### src/rtl/spi_slave_rx_pkg.sv
// Shared types and constants for the SPI mode-0 receive slave.
package spi_slave_rx_pkg;

  localparam int DATA_W_DEF      = 8;
  localparam int SYNC_STAGES_DEF = 2;
  // CPOL=0, CPHA=0: MOSI sampled on SCLK rise, MISO changed on SCLK fall.
  localparam int SPI_MODE        = 0;

  typedef enum logic [1:0] {
    ST_IDLE  = 2'd0,
    ST_READY = 2'd1,
    ST_SHIFT = 2'd2
  } state_t;

endpackage

### src/rtl/spi_slave_rx_if.sv
// Pad and local-side signal bundle of the SPI receive slave.
//
// Handshake: rx_valid=1 means rx_data holds a word not yet taken. The consumer
// takes it in any cycle where rx_ack=1 and rx_valid=1; rx_valid drops on the
// next edge unless a new word completes in that same cycle. rx_ack with
// rx_valid=0 has no effect. There is no back-pressure on the SPI side: a word
// arriving while rx_valid=1 and no ack overwrites rx_data and sets overrun.
interface spi_slave_rx_if import spi_slave_rx_pkg::*; #(parameter int DATA_W = DATA_W_DEF);

  logic              spi_sclk;
  logic              spi_mosi;
  logic              spi_ss_n;
  logic              spi_miso;
  logic [DATA_W-1:0] tx_data;
  logic [DATA_W-1:0] rx_data;
  logic              rx_valid;
  logic              rx_ack;
  logic              overrun;
  logic              frame_err;
  logic              busy;

  modport slave (
    input  spi_sclk, spi_mosi, spi_ss_n, tx_data, rx_ack,
    output spi_miso, rx_data, rx_valid, overrun, frame_err, busy
  );

  modport master (
    output spi_sclk, spi_mosi, spi_ss_n, tx_data, rx_ack,
    input  spi_miso, rx_data, rx_valid, overrun, frame_err, busy
  );

endinterface

### src/rtl/spi_slave_rx_sync_edge.sv
// One pad synchroniser: STAGES flops, a history flop, registered edge strobes.
// o_level is the history flop so that level and strobes change on the same edge.
module spi_sync_edge #(
  parameter int   STAGES  = 2,
  parameter logic RST_VAL = 1'b0
) (
  input  logic i_clk,
  input  logic i_rst,
  input  logic i_pad,
  output logic o_level,
  output logic o_rise,
  output logic o_fall
);

  logic [STAGES-1:0] r_sync;
  logic              r_hist;
  logic              r_rise;
  logic              r_fall;
  logic              w_sync_out;

  assign w_sync_out = r_sync[STAGES-1];

  // Synchroniser chain, history flop and edge strobes.
  always_ff @(posedge i_clk or posedge i_rst) begin
    if (i_rst) begin
      r_sync <= {STAGES{RST_VAL}};
      r_hist <= RST_VAL;
      r_rise <= 1'b0;
      r_fall <= 1'b0;
    end else begin
      r_sync <= {r_sync[STAGES-2:0], i_pad};
      r_hist <= w_sync_out;
      r_rise <= w_sync_out & ~r_hist;
      r_fall <= ~w_sync_out & r_hist;
    end
  end

  assign o_level = r_hist;
  assign o_rise  = r_rise;
  assign o_fall  = r_fall;

endmodule

### src/rtl/spi_slave_rx.sv
// SPI mode-0 slave, MSB first, multi-word frames, valid/ack word hand-off.
module spi_slave_rx import spi_slave_rx_pkg::*; #(
  parameter int DATA_W      = DATA_W_DEF,
  parameter int SYNC_STAGES = SYNC_STAGES_DEF
) (
  input  logic   CLOCK_50,
  input  logic   rst,
  spi_slave_rx_if.slave bus,
  output state_t o_state
);

  localparam int              CNT_W    = $clog2(DATA_W);
  localparam logic [CNT_W-1:0] LAST_BIT = CNT_W'(DATA_W - 1);

  logic w_sclk_rise, w_sclk_fall;
  logic w_ss_lvl, w_ss_rise, w_ss_fall;
  logic w_mosi_lvl;

  spi_sync_edge #(.STAGES(SYNC_STAGES), .RST_VAL(1'b0)) u_sync_sclk (
    .i_clk(CLOCK_50), .i_rst(rst), .i_pad(bus.spi_sclk),
    .o_level(), .o_rise(w_sclk_rise), .o_fall(w_sclk_fall)
  );

  spi_sync_edge #(.STAGES(SYNC_STAGES), .RST_VAL(1'b0)) u_sync_ss (
    .i_clk(CLOCK_50), .i_rst(rst), .i_pad(bus.spi_ss_n),
    .o_level(w_ss_lvl), .o_rise(w_ss_rise), .o_fall(w_ss_fall)
  );

  spi_sync_edge #(.STAGES(SYNC_STAGES), .RST_VAL(1'b0)) u_sync_mosi (
    .i_clk(CLOCK_50), .i_rst(rst), .i_pad(bus.spi_mosi),
    .o_level(w_mosi_lvl), .o_rise(), .o_fall()
  );

  state_t            r_state, w_state_nxt;
  logic [CNT_W-1:0]  r_bit_cnt, w_bit_cnt_nxt;
  logic [DATA_W-2:0] r_rx_shift, w_rx_shift_nxt;
  // Holds the bits still to be driven, MSB first; the bit on MISO is already out.
  logic [DATA_W-1:0] r_tx_shift, w_tx_shift_nxt;
  logic              r_miso, w_miso_nxt;
  logic [DATA_W-1:0] r_rx_data, w_rx_data_nxt;
  logic              r_rx_valid, w_rx_valid_nxt;
  logic              r_overrun, w_overrun_nxt;
  logic              r_frame_err, w_frame_err_nxt;
  logic [DATA_W-1:0] w_word;

  // State register.
  always_ff @(posedge CLOCK_50 or posedge rst) begin
    if (rst) r_state <= ST_IDLE;
    else     r_state <= w_state_nxt;
  end

  // Next state, shift registers, word hand-off and status flags.
  always_comb begin
    w_state_nxt     = r_state;
    w_bit_cnt_nxt   = r_bit_cnt;
    w_rx_shift_nxt  = r_rx_shift;
    w_tx_shift_nxt  = r_tx_shift;
    w_miso_nxt      = r_miso;
    w_rx_data_nxt   = r_rx_data;
    w_rx_valid_nxt  = r_rx_valid;
    w_overrun_nxt   = r_overrun;
    w_frame_err_nxt = 1'b0;
    w_word          = {r_rx_shift, w_mosi_lvl};

    if (r_rx_valid && bus.rx_ack) w_rx_valid_nxt = 1'b0;

    unique case (r_state)
      // Wait for a deselected bus so a frame is never joined halfway.
      ST_IDLE: begin
        if (w_ss_lvl) w_state_nxt = ST_IDLE == r_state ? ST_READY : r_state;
      end
      ST_READY: begin
        if (w_ss_fall) begin
          w_state_nxt    = ST_SHIFT;
          w_bit_cnt_nxt  = '0;
          w_miso_nxt     = bus.tx_data[DATA_W-1];
          w_tx_shift_nxt = {bus.tx_data[DATA_W-2:0], 1'b0};
        end
      end
      ST_SHIFT: begin
        if (w_ss_rise) begin
          // Deselect wins over a coincident SCLK rise.
          w_state_nxt     = ST_READY;
          w_frame_err_nxt = (r_bit_cnt != '0);
          w_bit_cnt_nxt   = '0;
          w_miso_nxt      = 1'b0;
        end else if (w_sclk_rise) begin
          w_rx_shift_nxt = w_word[DATA_W-2:0];
          if (r_bit_cnt == LAST_BIT) begin
            w_rx_data_nxt  = w_word;
            w_rx_valid_nxt = 1'b1;
            if (r_rx_valid && !bus.rx_ack) w_overrun_nxt = 1'b1;
            w_bit_cnt_nxt  = '0;
            // Full next word; its MSB goes out on the following SCLK fall.
            w_tx_shift_nxt = bus.tx_data;
          end else begin
            w_bit_cnt_nxt  = r_bit_cnt + 1'b1;
          end
        end else if (w_sclk_fall) begin
          w_miso_nxt     = r_tx_shift[DATA_W-1];
          w_tx_shift_nxt = {r_tx_shift[DATA_W-2:0], 1'b0};
        end
      end
      default: w_state_nxt = ST_IDLE;
    endcase
  end

  // Datapath and output registers.
  always_ff @(posedge CLOCK_50 or posedge rst) begin
    if (rst) begin
      r_bit_cnt   <= '0;
      r_rx_shift  <= '0;
      r_tx_shift  <= '0;
      r_miso      <= 1'b0;
      r_rx_data   <= '0;
      r_rx_valid  <= 1'b0;
      r_overrun   <= 1'b0;
      r_frame_err <= 1'b0;
    end else begin
      r_bit_cnt   <= w_bit_cnt_nxt;
      r_rx_shift  <= w_rx_shift_nxt;
      r_tx_shift  <= w_tx_shift_nxt;
      r_miso      <= w_miso_nxt;
      r_rx_data   <= w_rx_data_nxt;
      r_rx_valid  <= w_rx_valid_nxt;
      r_overrun   <= w_overrun_nxt;
      r_frame_err <= w_frame_err_nxt;
    end
  end

  assign bus.spi_miso  = r_miso;
  assign bus.rx_data   = r_rx_data;
  assign bus.rx_valid  = r_rx_valid;
  assign bus.overrun   = r_overrun;
  assign bus.frame_err = r_frame_err;
  assign bus.busy      = (r_state == ST_SHIFT);
  assign o_state       = r_state;

endmodule

### src/flat_wrapper.sv
// flat-port wrapper written by rule: the top's interface ports become plain ports
module spi_slave_rx_flat import spi_slave_rx_pkg::*;
#(
  parameter int DATA_W      = DATA_W_DEF,
  parameter int SYNC_STAGES = SYNC_STAGES_DEF
)
  (CLOCK_50, rst, o_state, bus_spi_sclk, bus_spi_mosi, bus_spi_ss_n, bus_tx_data, bus_rx_ack, bus_spi_miso, bus_rx_data, bus_rx_valid, bus_overrun, bus_frame_err, bus_busy);
  spi_slave_rx_if #(.DATA_W(DATA_W)) bus_i ();
  input  logic CLOCK_50;
  input  logic rst;
  output state_t o_state;
  input wire logic [$bits(bus_i.spi_sclk)-1:0] bus_spi_sclk;
  input wire logic [$bits(bus_i.spi_mosi)-1:0] bus_spi_mosi;
  input wire logic [$bits(bus_i.spi_ss_n)-1:0] bus_spi_ss_n;
  input wire logic [$bits(bus_i.tx_data)-1:0] bus_tx_data;
  input wire logic [$bits(bus_i.rx_ack)-1:0] bus_rx_ack;
  output wire logic [$bits(bus_i.spi_miso)-1:0] bus_spi_miso;
  output wire logic [$bits(bus_i.rx_data)-1:0] bus_rx_data;
  output wire logic [$bits(bus_i.rx_valid)-1:0] bus_rx_valid;
  output wire logic [$bits(bus_i.overrun)-1:0] bus_overrun;
  output wire logic [$bits(bus_i.frame_err)-1:0] bus_frame_err;
  output wire logic [$bits(bus_i.busy)-1:0] bus_busy;
  assign bus_i.spi_sclk = bus_spi_sclk;
  assign bus_i.spi_mosi = bus_spi_mosi;
  assign bus_i.spi_ss_n = bus_spi_ss_n;
  assign bus_i.tx_data = bus_tx_data;
  assign bus_i.rx_ack = bus_rx_ack;
  assign bus_spi_miso = bus_i.spi_miso;
  assign bus_rx_data = bus_i.rx_data;
  assign bus_rx_valid = bus_i.rx_valid;
  assign bus_overrun = bus_i.overrun;
  assign bus_frame_err = bus_i.frame_err;
  assign bus_busy = bus_i.busy;
  spi_slave_rx #(.DATA_W(DATA_W), .SYNC_STAGES(SYNC_STAGES)) u_core (.CLOCK_50(CLOCK_50), .rst(rst), .bus(bus_i), .o_state(o_state));
endmodule
### config.mk
export PLATFORM = ihp-sg13g2
export DESIGN_NAME = spi_slave_rx_flat
export DESIGN_NICKNAME = d
export VERILOG_FILES = /design/src/rtl/spi_slave_rx_pkg.sv /design/src/rtl/spi_slave_rx_if.sv /design/src/rtl/spi_slave_rx_sync_edge.sv /design/src/rtl/spi_slave_rx.sv /design/src/flat_wrapper.sv
export SDC_FILE = /design/constraint.sdc
export NUM_CORES = 1
export LEC_CHECK = 0
export BUFFER_PORTS_ARGS = -buffer_cell sg13g2_buf_2
export CAP_MARGIN = 20
export CORE_AREA = 20 20 101 104
export CTS_CLUSTER_SIZE = 8
export DETAILED_ROUTE_END_ITERATION = 8
export DIE_AREA = 0 0 121 124
export PLACE_DENSITY = 0.76
export RECOVER_POWER = 100
export SYNTH_ARGS = -nofsm -noshare
export SYNTH_HDL_FRONTEND = slang
export SYNTH_SLANG_ARGS = --single-unit
### constraint.sdc
create_clock -name CLOCK_50 -period 1.83 [get_ports CLOCK_50]
set_input_delay 0.4575 -clock CLOCK_50 [delete_from_list [all_inputs] [get_ports CLOCK_50]]
set_output_delay 0.4575 -clock CLOCK_50 [all_outputs]
set_load 0.05 [all_outputs]
== Word level (Yosys, flattened, before mapping) ==
Cells that the tools add are included.

* Flip-flop bits (word level): 45
* Input port bits: 14
* Logic and storage cells: 81

* Add/subtract/negate cells: 1
* Eq/ne operators: 12
* Mux-type cells: 27
* Bitwise operators: 9
* Reduce and logical (&&, ||, !) cells: 13

{| class="wikitable"
|+ Operator list
! cell !! count
|-
| two-way mux 8 bit || 5
|-
| one-hot mux 8 bit (2 select lines) || 1
|-
| two-way mux 3 bit || 4
|-
| two-way mux 1 bit || 11
|-
| AND reduction 5 bit || 2
|-
| inequality test 3 x 1 -> 1 bit, second input constant || 3
|-
| AND reduction 3 bit || 3
|-
| AND reduction 4 bit || 2
|-
| two-way mux 2 bit || 3
|-
| inequality test 2 bit, second input constant || 3
|-
| one-hot mux 2 bit (3 select lines) || 1
|-
| one-hot mux 3 bit (2 select lines) || 1
|-
| inverter 1 bit || 5
|-
| AND 1 bit || 4
|-
| adder 3 x 1 -> 3 bit, second input constant || 1
|-
| equality test 3 bit, second input constant || 1
|-
| inequality test 3 x 2 -> 1 bit, second input constant || 1
|-
| inequality test 3 bit, second input constant || 1
|-
| nonzero test 3 bit || 1
|-
| equality test 2 x 1 -> 1 bit, second input constant || 1
|-
| equality test 2 bit, second input constant || 1
|-
| logical AND 1 bit || 2
|-
| logical NOT 2 bit || 1
|-
| inequality test 2 x 1 -> 1 bit, second input constant || 1
|-
| other kinds (3) || 3
|}

== Longest topological paths before layout ==
Gate-level depths: netlist of run 1.

* Depth in word-level cells: 6
* Gate-level depth with buffers: 7
* Depth with buffers taken out: 5

== Cells and area by module ==
From an unflattened synthesis of run 1, not the netlist that was laid out.

* Cells, all modules: 160
* Area total of the unflattened synthesis: 3574.3 µm²

{| class="wikitable"
|+ By module, submodules not included
! module !! instances !! cells an instance !! area each (µm²)
|-
| spi_slave_rx || 1 || 136 || 2768.7
|-
| spi_sync_edge || 3 || 8 || 268.5
|}

== Worst setup path after synthesis of run 1 ==
No wires, ideal clock.

* Path kind: register to register
* Start point: register u_core.r_state[0], in the netlist u_core.o_state[0]
* End point: register u_core.r_rx_data[0], in the netlist u_core.bus.rx_data[0]
* Library setup time: 0.123 ns
* Data arrival time: 1.153 ns
* Setup slack: 0.554 ns
* Cell stages (with the launch flop): 8
* Path buffers: 2
* Period minus slack after synthesis: 1.276 ns
* Cell sequence: dfrbpq_1 > nand2b_2 > inv_2 > nand3_1 > buf_4 > nor2_2 > buf_8 > mux2_1

* Word-level cells in the longest chain between the ends: 2

{| class="wikitable"
|+ RTL lines
! what !! RTL line !! text
|-
| from (decl) || spi_slave_rx.sv:34 || <nowiki>state_t r_state, w_state_nxt;</nowiki>
|-
| from (signal assigned) || spi_slave_rx.sv:49 || <nowiki>else r_state <= w_state_nxt;</nowiki>
|-
| equality test 2 bit || n/a ||
|-
| net bus_busy || flat_wrapper.sv:22 || <nowiki>output wire logic [$bits(bus_i.busy)-1:0] bus_busy;</nowiki>
|-
| AND reduction 4 bit (no source line) || n/a ||
|-
| to (signal assigned) || spi_slave_rx.sv:124 || <nowiki>r_rx_data <= w_rx_data_nxt;</nowiki>
|-
| to (decl) || spi_slave_rx.sv:40 || <nowiki>logic [DATA_W-1:0] r_rx_data, w_rx_data_nxt;</nowiki>
|}

The timed path passes the listed nets, and every way through them passes these cells.
A chain may end at the register's enable or synchronous reset.

== Worst setup path in the final report of run 1 ==
* Start point: register u_core.r_state[1], in the netlist u_core.o_state[1]
* End point: register u_core.r_rx_data[5], in the netlist u_core.bus.rx_data[5]

* Word-level cells in the longest chain between the ends: 2

{| class="wikitable"
|+ RTL lines
! what !! RTL line !! text
|-
| equality test 2 bit || spi_slave_rx.sv:67 || <nowiki>unique case (r_state)</nowiki>
|-
| AND reduction 4 bit (no source line) || n/a ||
|}

Every way passes these cells.

==> results by group, run 1 <==
Synthesis
  – Post-synth top cells: dfrbpq_1 (45), mux2_1 (24), o21ai_1 (16), nand2_1 (11), and2_1 (9)
  – Mapped Area: 3380 µm²
  – #FFs+latches synth: 45
  – Synth area leader: dfrbpq_1
  – Syn Nets: 164
  – Yosys top cell area share: 65.3%
  – Number of distinct library cells after synthesis: 24
  – Synth Instances: 150
  – Register area share after synthesis: 65.3%
  – Cell with the most instances after synthesis: dfrbpq_1
  – Top FF cell, synth: dfrbpq_1
  – Top cells by area, synth: dfrbpq_1 (65%), mux2_1 (13%), o21ai_1 (4.3%)
  – Synth Area per Inst: 22.5 µm²
  – Synth warn: 1

Worst setup path
  – Worst EP arrival: 1610 ps
  – Max FO, Critical Path: 8
  – Slowest-stage cell, CP: buf_1
  – CP Buf/Inv Count: 2
  – Family with the most delay on the worst path: simple AND/OR/NAND/NOR gates
  – Worst setup EP type: flop
  – RR Startpoint: u_core.o_state[1]$_DFFE_PP0P_
  – Worst-path cell chain: nand2b_1 > inv_2 > nand3_1 > nor2_1 > buf_1 > mux2_1
  – Critical path type: reg -> reg
  – Max incr delay on CP: 240 ps
  – Reg-to-Reg End: u_core.bus.rx_data[5]$_DFFE_PP0P_
  – Worst endpoint required time: 1930 ps
  – Worst Setup Start Kind: flop
  – R2r setup slk: 320 ps
  – Worst reg2reg path depth: 6

Global route
  – Metal2 Track Usage GR: 12.6%
  – Antenna violations before repair: 0
  – Largest net degree at the start of global routing: 9
  – Grt ovf: 0
  – Total GRT Usage: 4.95%
  – First-pass GRT wire length: 8180 µm
  – Vias in the first global route: 1332
  – Grt peak-use layer: Metal2
  – Grt Metal4 use: 0.185%
  – Routing usage on Metal3: 7.56%

Floorplanning
  – Initial core utilization: 52.8%
  – Placeable Area: 6400 µm²
  – Die area: 15000 µm²
  – Die width: 121 µm
  – Die height: 124 µm
  – Top Ports: 29
  – N_taps: 0
  – Core Rows: 21

Clock network
  – Clock transition at path regs: 50 ps
  – # clock sinks: 45
  – CTS buffer count: 9
  – H-tree levels: 3
  – CTS Buffer Depth: 2
  – Clk Latency, worst-skew pair: 220 ps
  – CTS tree: built
  – Postcts setup bufs: 0
  – Post-CTS resize count: 0
  – Root buffer cell: buf_4
  – # hold bufs at CTS: 0

Routing
  – Routed vias/inst: 6.09
  – Detailed-route DRC error count: 0
  – Avg WL per Cell: 24.8 µm
  – Final wirelength: 4960 µm
  – DRT iter0 DRCs: 82
  – First-pass iteration count of the detailed router: 4
  – Final antenna-violating net count: 0
  – Via count: 1217

Timing
  – Fmax: 0.664 GHz
  – # setup viols final: 0
  – Tcrit/Tclk final: 82.3%
  – Worst slew margin: 87.6%
  – Final Slew Violations: 0
  – Worst setup margin: 323 ps
  – Minimum clock period: 1510 ps
  – Hold WS: 199 ps
  – Unrepaired setup endpoints after global routing: false
  – Final hold vios: 0
  – Worst Skew: 6.13 ps
  – Slew @ Worst Pin: 311 ps
  – TNS Setup: 0 ps
  – Max-fanout violation count: 0

Worst hold path
  – Min-Delay Startpoint: u_core.u_sync_ss.r_sync[0]$_DFF_PP0_
  – Hold depth: 0
  – Hold Crit Class: reg -> reg
  – Hold endpoint: u_core.u_sync_ss.r_sync[1]$_DFF_PP0_

Cells and area
  – Synth-to-layout area growth: 12.1%
  – Nets: 213
  – # diodes: 0
  – Final Instance Area: 3790 µm²
  – Register area: 2200 µm²
  – Footprint of the multi-input gates: 1070 µm²
  – Layout cell share with drive strength beyond 1: 11.5%
  – Fillers: 338
  – Core Util, Final: 59.2%
  – Final cell count without fillers: 200

Place
  – Post-placement cell area: 3680 µm²
  – Cell count after placement: 188
  – Gp weighted congestion: 0.471
  – Place WS: 485 ps
  – Buffers on Ports: 28
  – HPWL Detailed: 3830 µm

Outcome
  – Outcome: finished, final reports clean

Pwr
  – Tot Pwr: 2.35 mW
  – Pwr Density: 621 nW/µm²
  – Pleak: 180 nW
  – Maximum VDD drop: 4890 µV

Job
  – Max-Cap Viols: 0
## cell usage in the layout (no fill, tap or decap), types with 2 or more instances in the layout
cell type	Yosys	final
a21oi_1	8	8
nand4_1	2	2
nand3_1	2	2
dfrbpq_1	45	45
and2_1	9	9
nand2b_1	3	4
nor2b_1	7	7
nand2_1	11	12
buf_4	1	9
mux2_1	24	24
nor3_1	4	4
buf_1	3	30
buf_2	0	13
o21ai_1	16	16
or2_1	2	2
inv_1	4	7
## cell families after synthesis
family                 after synthesis  synth area share [%]
AO/OA/AOI/OAI                       26                  7.14
buffers and inverters               10                  2.63
flip-flops                          45                  65.3
multiplexers                        24                  12.9
AND/OR/NAND/NOR                     45                  12.1
## per-layer routing
metal   wire, µm  vias up
Metal1         -      654
Metal2      2770      522
Metal3      1990       39
Metal4       196        2
Metal5         0        -
## worst max path at each step
stage	slack (ps)	endpoint	start	cells past startpoint
6_report	320	u_core.bus.rx_data[5]$_DFFE_PP0P_	u_core.o_state[1]$_DFFE_PP0P_	6
5_1_grt	170	u_core.bus.rx_data[5]$_DFFE_PP0P_	u_core.o_state[1]$_DFFE_PP0P_	6
4_1_cts	450	u_core.bus.rx_data[5]$_DFFE_PP0P_	u_core.o_state[0]$_DFFE_PP0P_	6
2_1_floorplan	380	u_core.bus.frame_err$_DFF_PP0_	rst	1
3_5_place_dp	480	u_core.bus.rx_data[5]$_DFFE_PP0P_	u_core.o_state[0]$_DFFE_PP0P_	6
3_3_place_gp	590	u_core.bus.rx_data[2]$_DFFE_PP0P_	u_core.o_state[0]$_DFFE_PP0P_	6
## flip-flops by register name (all words and copies together), names as in the netlist, 2 cells and up
signal / count
u_core.u_sync_sclk.r_sync: 2
u_core.o_state: 2
u_core.r_rx_shift: 7
u_core.u_sync_mosi.r_sync: 2
u_core.r_bit_cnt: 3
u_core.u_sync_ss.r_sync: 2
u_core.r_tx_shift: 8
u_core.bus.rx_data: 8
## cell type report
class                      instances  area share, %
clock buffer                       9           3.45
clock inverter                     3          0.431
inverter                           5          0.766
multi-input combinational         95           28.3
sequential                        45           58.2
timing repair buffer              43           8.86
## where the power goes
| group | total, mW | internal [mW] | switching, mW |
|---|---|---|---|
| registers | 1.61 | 1.54 | 0.0737 |
| clock network | 0.389 | 0.186 | 0.204 |
| logic | 0.352 | 0.159 | 0.194 |
| total | 2.35 | 1.88 | 0.471 |
No activity file was read; power rests on OpenSTA's default activity.
==> run 2: changes to the inputs <==
==> constraint.sdc (replaced) <==
create_clock -name CLOCK_50 -period 1.42 [get_ports CLOCK_50]
set_input_delay 0.355 -clock CLOCK_50 [delete_from_list [all_inputs] [get_ports CLOCK_50]]
set_output_delay 0.355 -clock CLOCK_50 [all_outputs]
set_load 0.05 [all_outputs]
==> results by group, run 2 (synthesis gave the netlist of run 1 again) <==
Routing
  – Avg WL per Cell: 25.3 µm (+2.0%)
  – DRT iter0 DRCs: 76 (-7.3%)
  – DRT Metal2 WL: 2840 µm (+2.2%)
  – Wire length on Metal3: 2120 µm (+6.5%)
  – Via count: 1217 (unchanged)
  – Routed vias/inst: 6.05 (-0.50%)
  – Final antenna-violating net count: 0 (unchanged)
  – First-pass iteration count of the detailed router: 4 (unchanged)
  – WL Metal4: 132 µm (-33%)
  – DR top layer: Metal4
  – Final wirelength: 5090 µm (+2.5%)
  – Detailed-route DRC error count: 0 (unchanged)

Timing
  – Final Slew Violations: 0 (unchanged)
  – Unrepaired setup endpoints after global routing: false
  – Worst Skew: 5.76 ps (-0.370 ps)
  – Fmax: 0.775 GHz
  – Slew @ Worst Pin: 314 ps (+3.47 ps)
  – Worst slew margin: 87.5% (-0.14 points)
  – TNS Setup: 0 ps (unchanged)
  – Max-fanout violation count: 0 (unchanged)
  – Final hold vios: 0 (unchanged)
  – Minimum clock period: 1290 ps
  – Tcrit/Tclk final: 90.8%
  – # setup viols final: 0 (unchanged)

Floorplanning
  – Top Ports: 29 (unchanged)
  – Core Rows: 21 (unchanged)
  – Placeable Area: 6400 µm² (unchanged)
  – N_taps: 0 (unchanged)
  – Die area: 15000 µm² (unchanged)
  – Initial core utilization: 52.8% (unchanged)
  – Die width: 121 µm (unchanged)
  – Die height: 124 µm (unchanged)

Worst setup path
  – Worst setup EP type: output port
  – Reg-to-Reg End: u_core.bus.rx_data[3]$_DFFE_PP0P_
  – Max FO, Critical Path: 7 (-1)
  – Worst endpoint required time: 1070 ps (-860 ps)
  – Worst Setup Start Kind: flop
  – Critical path endpoint: bus_busy
  – RR Startpoint: u_core.o_state[0]$_DFFE_PP0P_
  – Crit path launch: u_core.o_state[0]$_DFFE_PP0P_
  – Worst EP arrival: 930 ps (-680 ps)
  – Worst reg2reg path depth: 6 (unchanged)
  – Critical path type: reg -> out
  – R2r setup slk: 150 ps (-170 ps)

Clock network
  – Clk Latency, worst-skew pair: 230 ps (about the same)
  – CTS buffer count: 9 (unchanged)
  – Postcts setup bufs: 0 (unchanged)
  – H-tree levels: 3 (unchanged)
  – CTS tree: built
  – Root buffer cell: buf_4
  – CTS Buffer Depth: 2 (unchanged)
  – Clock transition at path regs: 40 ps (about the same)
  – # clock sinks: 45 (unchanged)

Cells and area
  – # diodes: 0 (unchanged)
  – Commonest cells after routing, fill and taps aside: dfrbpq_1 (45), buf_1 (30), mux2_1 (24)
  – Register area: 2200 µm² (unchanged)
  – Nets: 214 (+0.47%)
  – Synth-to-layout area growth: 12.7%
  – Most common cell after layout, fill and taps aside: dfrbpq_1
  – Core Util, Final: 59.5% (+0.28 points)
  – Footprint of the multi-input gates: 1080 µm² (+0.85%)
  – Fillers: 336 (-0.59%)
  – Layout cell share with drive strength beyond 1: 12.9% (+1.4 points)

Global route
  – Vias in the first global route: 1259 (-5.5%)
  – Antenna violations before repair: 0 (unchanged)
  – Largest net degree at the start of global routing: 9 (unchanged)
  – Grt ovf: 0 (unchanged)
  – Total GRT Usage: 5.04% (+0.089 points)
  – First-pass GRT wire length: 8140 µm (-0.53%)

Pwr
  – Pleak: 181 nW (+0.63%)
  – Maximum VDD drop: 5310 µV (+8.4%)
  – Pwr Density: 798 nW/µm² (+29%)

Outcome
  – Outcome: finished, final reports clean

Place
  – Buffers on Ports: 28 (unchanged)
  – Gp weighted congestion: 0.471 (about the same)
  – HPWL Detailed: 3980 µm (+3.9%)

Worst hold path
  – Hold Crit Class: reg -> reg

Job
  – Max-Cap Viols: 0 (unchanged)
run 2: cell count changes in the layout (fill, tap and decap cells not counted), sizes merged:
cell / delta
buf: +1
run 2: repair_timing:
item	4_1_cts	5_1_grt
endpoints found under the setup margin	0	1
hold buffers	0	0
resized for setup	0	1
run 2: area by class of cell:
| type | instances | area share [%] |
|---|---|---|
| clock buffer | 9 | 3.43 |
| clock inverter | 3 | 0.429 |
| inverter | 5 | 0.763 |
| multi-input combinational | 95 | 28.4 |
| sequential | 45 | 57.9 |
| timing repair buffer | 44 | 9.06 |
run 2: worst min-delay path by stage:
stage                                             end  depth (start not counted)                                   start  slack, ps
2_1_floorplan    u_core.u_sync_mosi.o_level$_DFF_PP0_                          0  u_core.u_sync_mosi.r_sync[1]$_DFF_PP0_        180
3_3_place_gp     u_core.u_sync_mosi.o_level$_DFF_PP0_                          0  u_core.u_sync_mosi.r_sync[1]$_DFF_PP0_        190
3_5_place_dp   u_core.u_sync_mosi.r_sync[1]$_DFF_PP0_                          0  u_core.u_sync_mosi.r_sync[0]$_DFF_PP0_        190
4_1_cts          u_core.u_sync_mosi.o_level$_DFF_PP0_                          0  u_core.u_sync_mosi.r_sync[1]$_DFF_PP0_        200
5_1_grt        u_core.u_sync_sclk.r_sync[0]$_DFF_PP0_                          1                            bus_spi_sclk        180
6_report         u_core.u_sync_mosi.o_level$_DFF_PP0_                          0  u_core.u_sync_mosi.r_sync[1]$_DFF_PP0_        200
run 2: report_power, final:
part / total, mW / switching (mW) / internal [mW]
registers: 2.07 / 0.0936 / 1.98
logic: 0.462 / 0.253 / 0.209
clock network: 0.504 / 0.265 / 0.239
total: 3.04 / 0.612 / 2.43
run 2: critical path, stage by stage, from the launching register on:
cell      delay (ps)
dfrbpq_1         210
nand2b_2         180
inv_2             90
buf_1            230
run 2: per-stage QoR:
step / hold WS, ps / cell area [µm²] / std cells / power, mW / setup slack [ps]
after floorplan: 184 / 3380 / 150 / 2.43 / 71.6
after global placement: 186 / 3700 / 189 / 2.54 / 176
after detailed placement: 186 / 3700 / 189 / 2.57 / 82.5
after CTS: 196 / 3850 / 201 / 3.08 / 81.1
after global routing: 183 / 3810 / 201 / 3.17 / 54.1
final: 196 / 3810 / 201 / 3.04 / 130
run 2: layer usage:
metal	vias to the layer above	GRT usage (%)
Metal4	0	0.247
Metal2	539	12.9
Metal5	-	0
Metal3	23	7.59
Metal1	655	-
==> run 3: changes to the inputs <==
--- a/config.mk
+++ b/config.mk
@@ -7,11 +7,13 @@
 export LEC_CHECK = 0
 export BUFFER_PORTS_ARGS = -buffer_cell sg13g2_buf_2
 export CAP_MARGIN = 20
-export CORE_AREA = 20 20 101 104
+export CELL_PAD_IN_SITES_DETAIL_PLACEMENT = 0
+export CELL_PAD_IN_SITES_GLOBAL_PLACEMENT = 1
+export CORE_AREA = 20 20 107 110
 export CTS_CLUSTER_SIZE = 8
 export DETAILED_ROUTE_END_ITERATION = 8
-export DIE_AREA = 0 0 121 124
-export PLACE_DENSITY = 0.76
+export DIE_AREA = 0 0 127 130
+export PLACE_DENSITY_LB_ADDON = 0.1
 export RECOVER_POWER = 100
 export SYNTH_ARGS = -nofsm -noshare
 export SYNTH_HDL_FRONTEND = slang
==> results by group, run 3 (synthesis gave the netlist of run 1 again) <==
Routing
  – DRT iter0 DRCs: 46 (-39%)
  – DRT Metal2 WL: 2700 µm (-4.7%)
  – Avg WL per Cell: 25.0 µm (-1.1%)
  – First-pass iteration count of the detailed router: 4 (unchanged)
  – Wire length on Metal3: 2220 µm (+4.6%)
  – Routed vias/inst: 6.00 (-0.90%)
  – Via count: 1206 (-0.90%)
  – WL Metal4: 112 µm (-15%)
  – Final antenna-violating net count: 0 (unchanged)
  – Final wirelength: 5030 µm (-1.1%)
  – Detailed-route DRC error count: 0 (unchanged)

Worst setup path
  – Crit path launch: u_core.o_state[0]$_DFFE_PP0P_
  – RR Startpoint: u_core.o_state[0]$_DFFE_PP0P_
  – Critical path type: reg -> reg
  – Slowest-stage cell, CP: dfrbpq_1
  – Worst EP arrival: 1350 ps (+420 ps)
  – Max incr delay on CP: 210 ps (-20 ps)
  – Worst setup EP type: flop
  – Worst Setup Start Kind: flop
  – Worst-path cell chain: nand2b_2 > inv_2 > nand3_1 > nor2_2 > buf_1 > mux2_1
  – Worst endpoint required time: 1530 ps (+460 ps)
  – Max FO, Critical Path: 6 (-1)

Cells and area
  – Core Util, Final: 50.7% (-8.8 points)
  – Commonest cells after routing, fill and taps aside: dfrbpq_1 (45), buf_1 (31), mux2_1 (24)
  – Synth-to-layout area growth: 12.6% (about the same)
  – Nets: 214 (unchanged)
  – Most common cell after layout, fill and taps aside: dfrbpq_1
  – Final cell count without fillers: 201 (unchanged)
  – # diodes: 0 (unchanged)
  – Layout cell share with drive strength beyond 1: 12.4% (-0.50 points)

Clock network
  – H-tree levels: 3 (unchanged)
  – CTS tree: built
  – CTS Buffer Depth: 2 (unchanged)
  – Postcts setup bufs: 0 (unchanged)
  – Clock transition at path regs: 50 ps (about the same)
  – Root buffer cell: buf_4
  – # clock sinks: 45 (unchanged)
  – CTS buffer count: 9 (unchanged)
  – # hold bufs at CTS: 0 (unchanged)
  – Post-CTS resize count: 0 (unchanged)
  – Clk Latency, worst-skew pair: 230 ps (about the same)

Place
  – Buffers on Ports: 28 (unchanged)
  – HPWL Detailed: 3730 µm (-6.1%)
  – Gp weighted congestion: 0.471 (+0.11%)
  – Cell count after placement: 189 (unchanged)

Timing
  – Max-fanout violation count: 0 (unchanged)
  – Unrepaired setup endpoints after global routing: false
  – # setup viols final: 0 (unchanged)
  – TNS Setup: 0 ps (unchanged)
  – Worst Skew: 4.94 ps (-0.824 ps)
  – Slew @ Worst Pin: 324 ps (+9.59 ps)
  – Fmax: 0.804 GHz (+3.7%)
  – Tcrit/Tclk final: 87.6% (-3.2 points)
  – Worst slew margin: 87.1% (-0.38 points)
  – Minimum clock period: 1240 ps (-46.1 ps)
  – Final Slew Violations: 0 (unchanged)
  – Final hold vios: 0 (unchanged)

Floorplanning
  – Core Rows: 23 (+9.5%)
  – N_taps: 0 (unchanged)
  – Placeable Area: 7510 µm² (+17%)
  – Die height: 130 µm (+4.8%)
  – Initial core utilization: 45.0% (-7.8 points)
  – Die width: 127 µm (+5.0%)
  – Die area: 16500 µm² (+10%)
  – Top Ports: 29 (unchanged)

Global route
  – First-pass GRT wire length: 8260 µm (+1.5%)
  – Total GRT Usage: 4.56% (-0.48 points)
  – Antenna violations before repair: 0 (unchanged)
  – Vias in the first global route: 1272 (+1.0%)
  – Largest net degree at the start of global routing: 9 (unchanged)
  – Grt ovf: 0 (unchanged)

Pwr
  – Clock power frac: 17.0% (+0.4 points)
  – Internal power: 2.43 mW (about the same)
  – Pwr Density: 798 nW/µm² (about the same)
  – Tot Pwr: 3.04 mW (about the same)
  – Pleak: 252 nW (+39%)
  – Power share of the combinational group: 14.9% (-0.3 points)
  – Maximum VDD drop: 4140 µV (-22%)
  – P_sw: 610 µW (-0.24%)
  – Sw Ratio: 20.1% (-0.036 points)
  – Reg power frac: 68.1% (about the same)

Worst hold path
  – Min-Delay Startpoint: u_core.u_sync_mosi.r_sync[0]$_DFF_PP0_
  – Hold Crit Class: reg -> reg

Job
  – Max-Cap Viols: 0 (unchanged)

Outcome
  – Outcome: finished, final reports clean
==> run 3: final cells by class <==
type | count | area (µm²)
clock buffer | 9 | 131
clock inverter | 3 | 16.3
fill | 424 | 3710
inverter | 5 | 29.0
multi-input combinational | 95 | 1080
sequential | 45 | 2200
timing repair buffer | 44 | 343
==> run 3: worst paths after layout <==
check                                                          to  slack, ps  cells past startpoint
max                             u_core.bus.rx_data[2]$_DFFE_PP0P_        180                      6
min                        u_core.u_sync_mosi.r_sync[1]$_DFF_PP0_        190                      0
max reg2reg                     u_core.bus.rx_data[2]$_DFFE_PP0P_        180                      6
min reg2reg                u_core.u_sync_mosi.r_sync[1]$_DFF_PP0_        190                      0
max in group asynchronous       u_core.bus.rx_data[7]$_DFFE_PP0P_        510                      4
min in group asynchronous     u_core.u_sync_sclk.o_rise$_DFF_PP0_        420                      2
==> run 3: per-stage QoR <==
step,worst slack (ps),hold slack [ps],cell area (µm²)
6_report,176,193,3800
5_1_grt,57.1,190,3800
4_1_cts,190,201,3840
3_5_place_dp,194,186,3690
3_3_place_gp,252,187,3690
2_1_floorplan,71.6,184,3380
==> run 3: critical path: cells and delay by family (launching register included) <==
kind | cells | cell delay [ps]
and+or+nand+nor | 3 | 480
buffers and inverters | 2 | 250
DFF | 1 | 210
muxes | 1 | 180
==> run 3: metal layers <==
layer	up-vias	GRT usage (%)	part of all wire, %
Metal1	653	-	-
Metal4	0	0	2.2
Metal2	535	11.8	54
Metal5	-	0	0
Metal3	18	6.98	44
==> run 3: power groups by stage <==
| stage | clock [mW] | combinational [mW] | sequential, mW |
|---|---|---|---|
| floorplan | 0 | 0.302 | 2.13 |
| global placement | 0 | 0.464 | 2.09 |
| detailed placement | 0 | 0.472 | 2.09 |
| CTS | 0.538 | 0.473 | 2.07 |
| global route | 0.583 | 0.498 | 2.09 |
| finish | 0.516 | 0.454 | 2.07 |
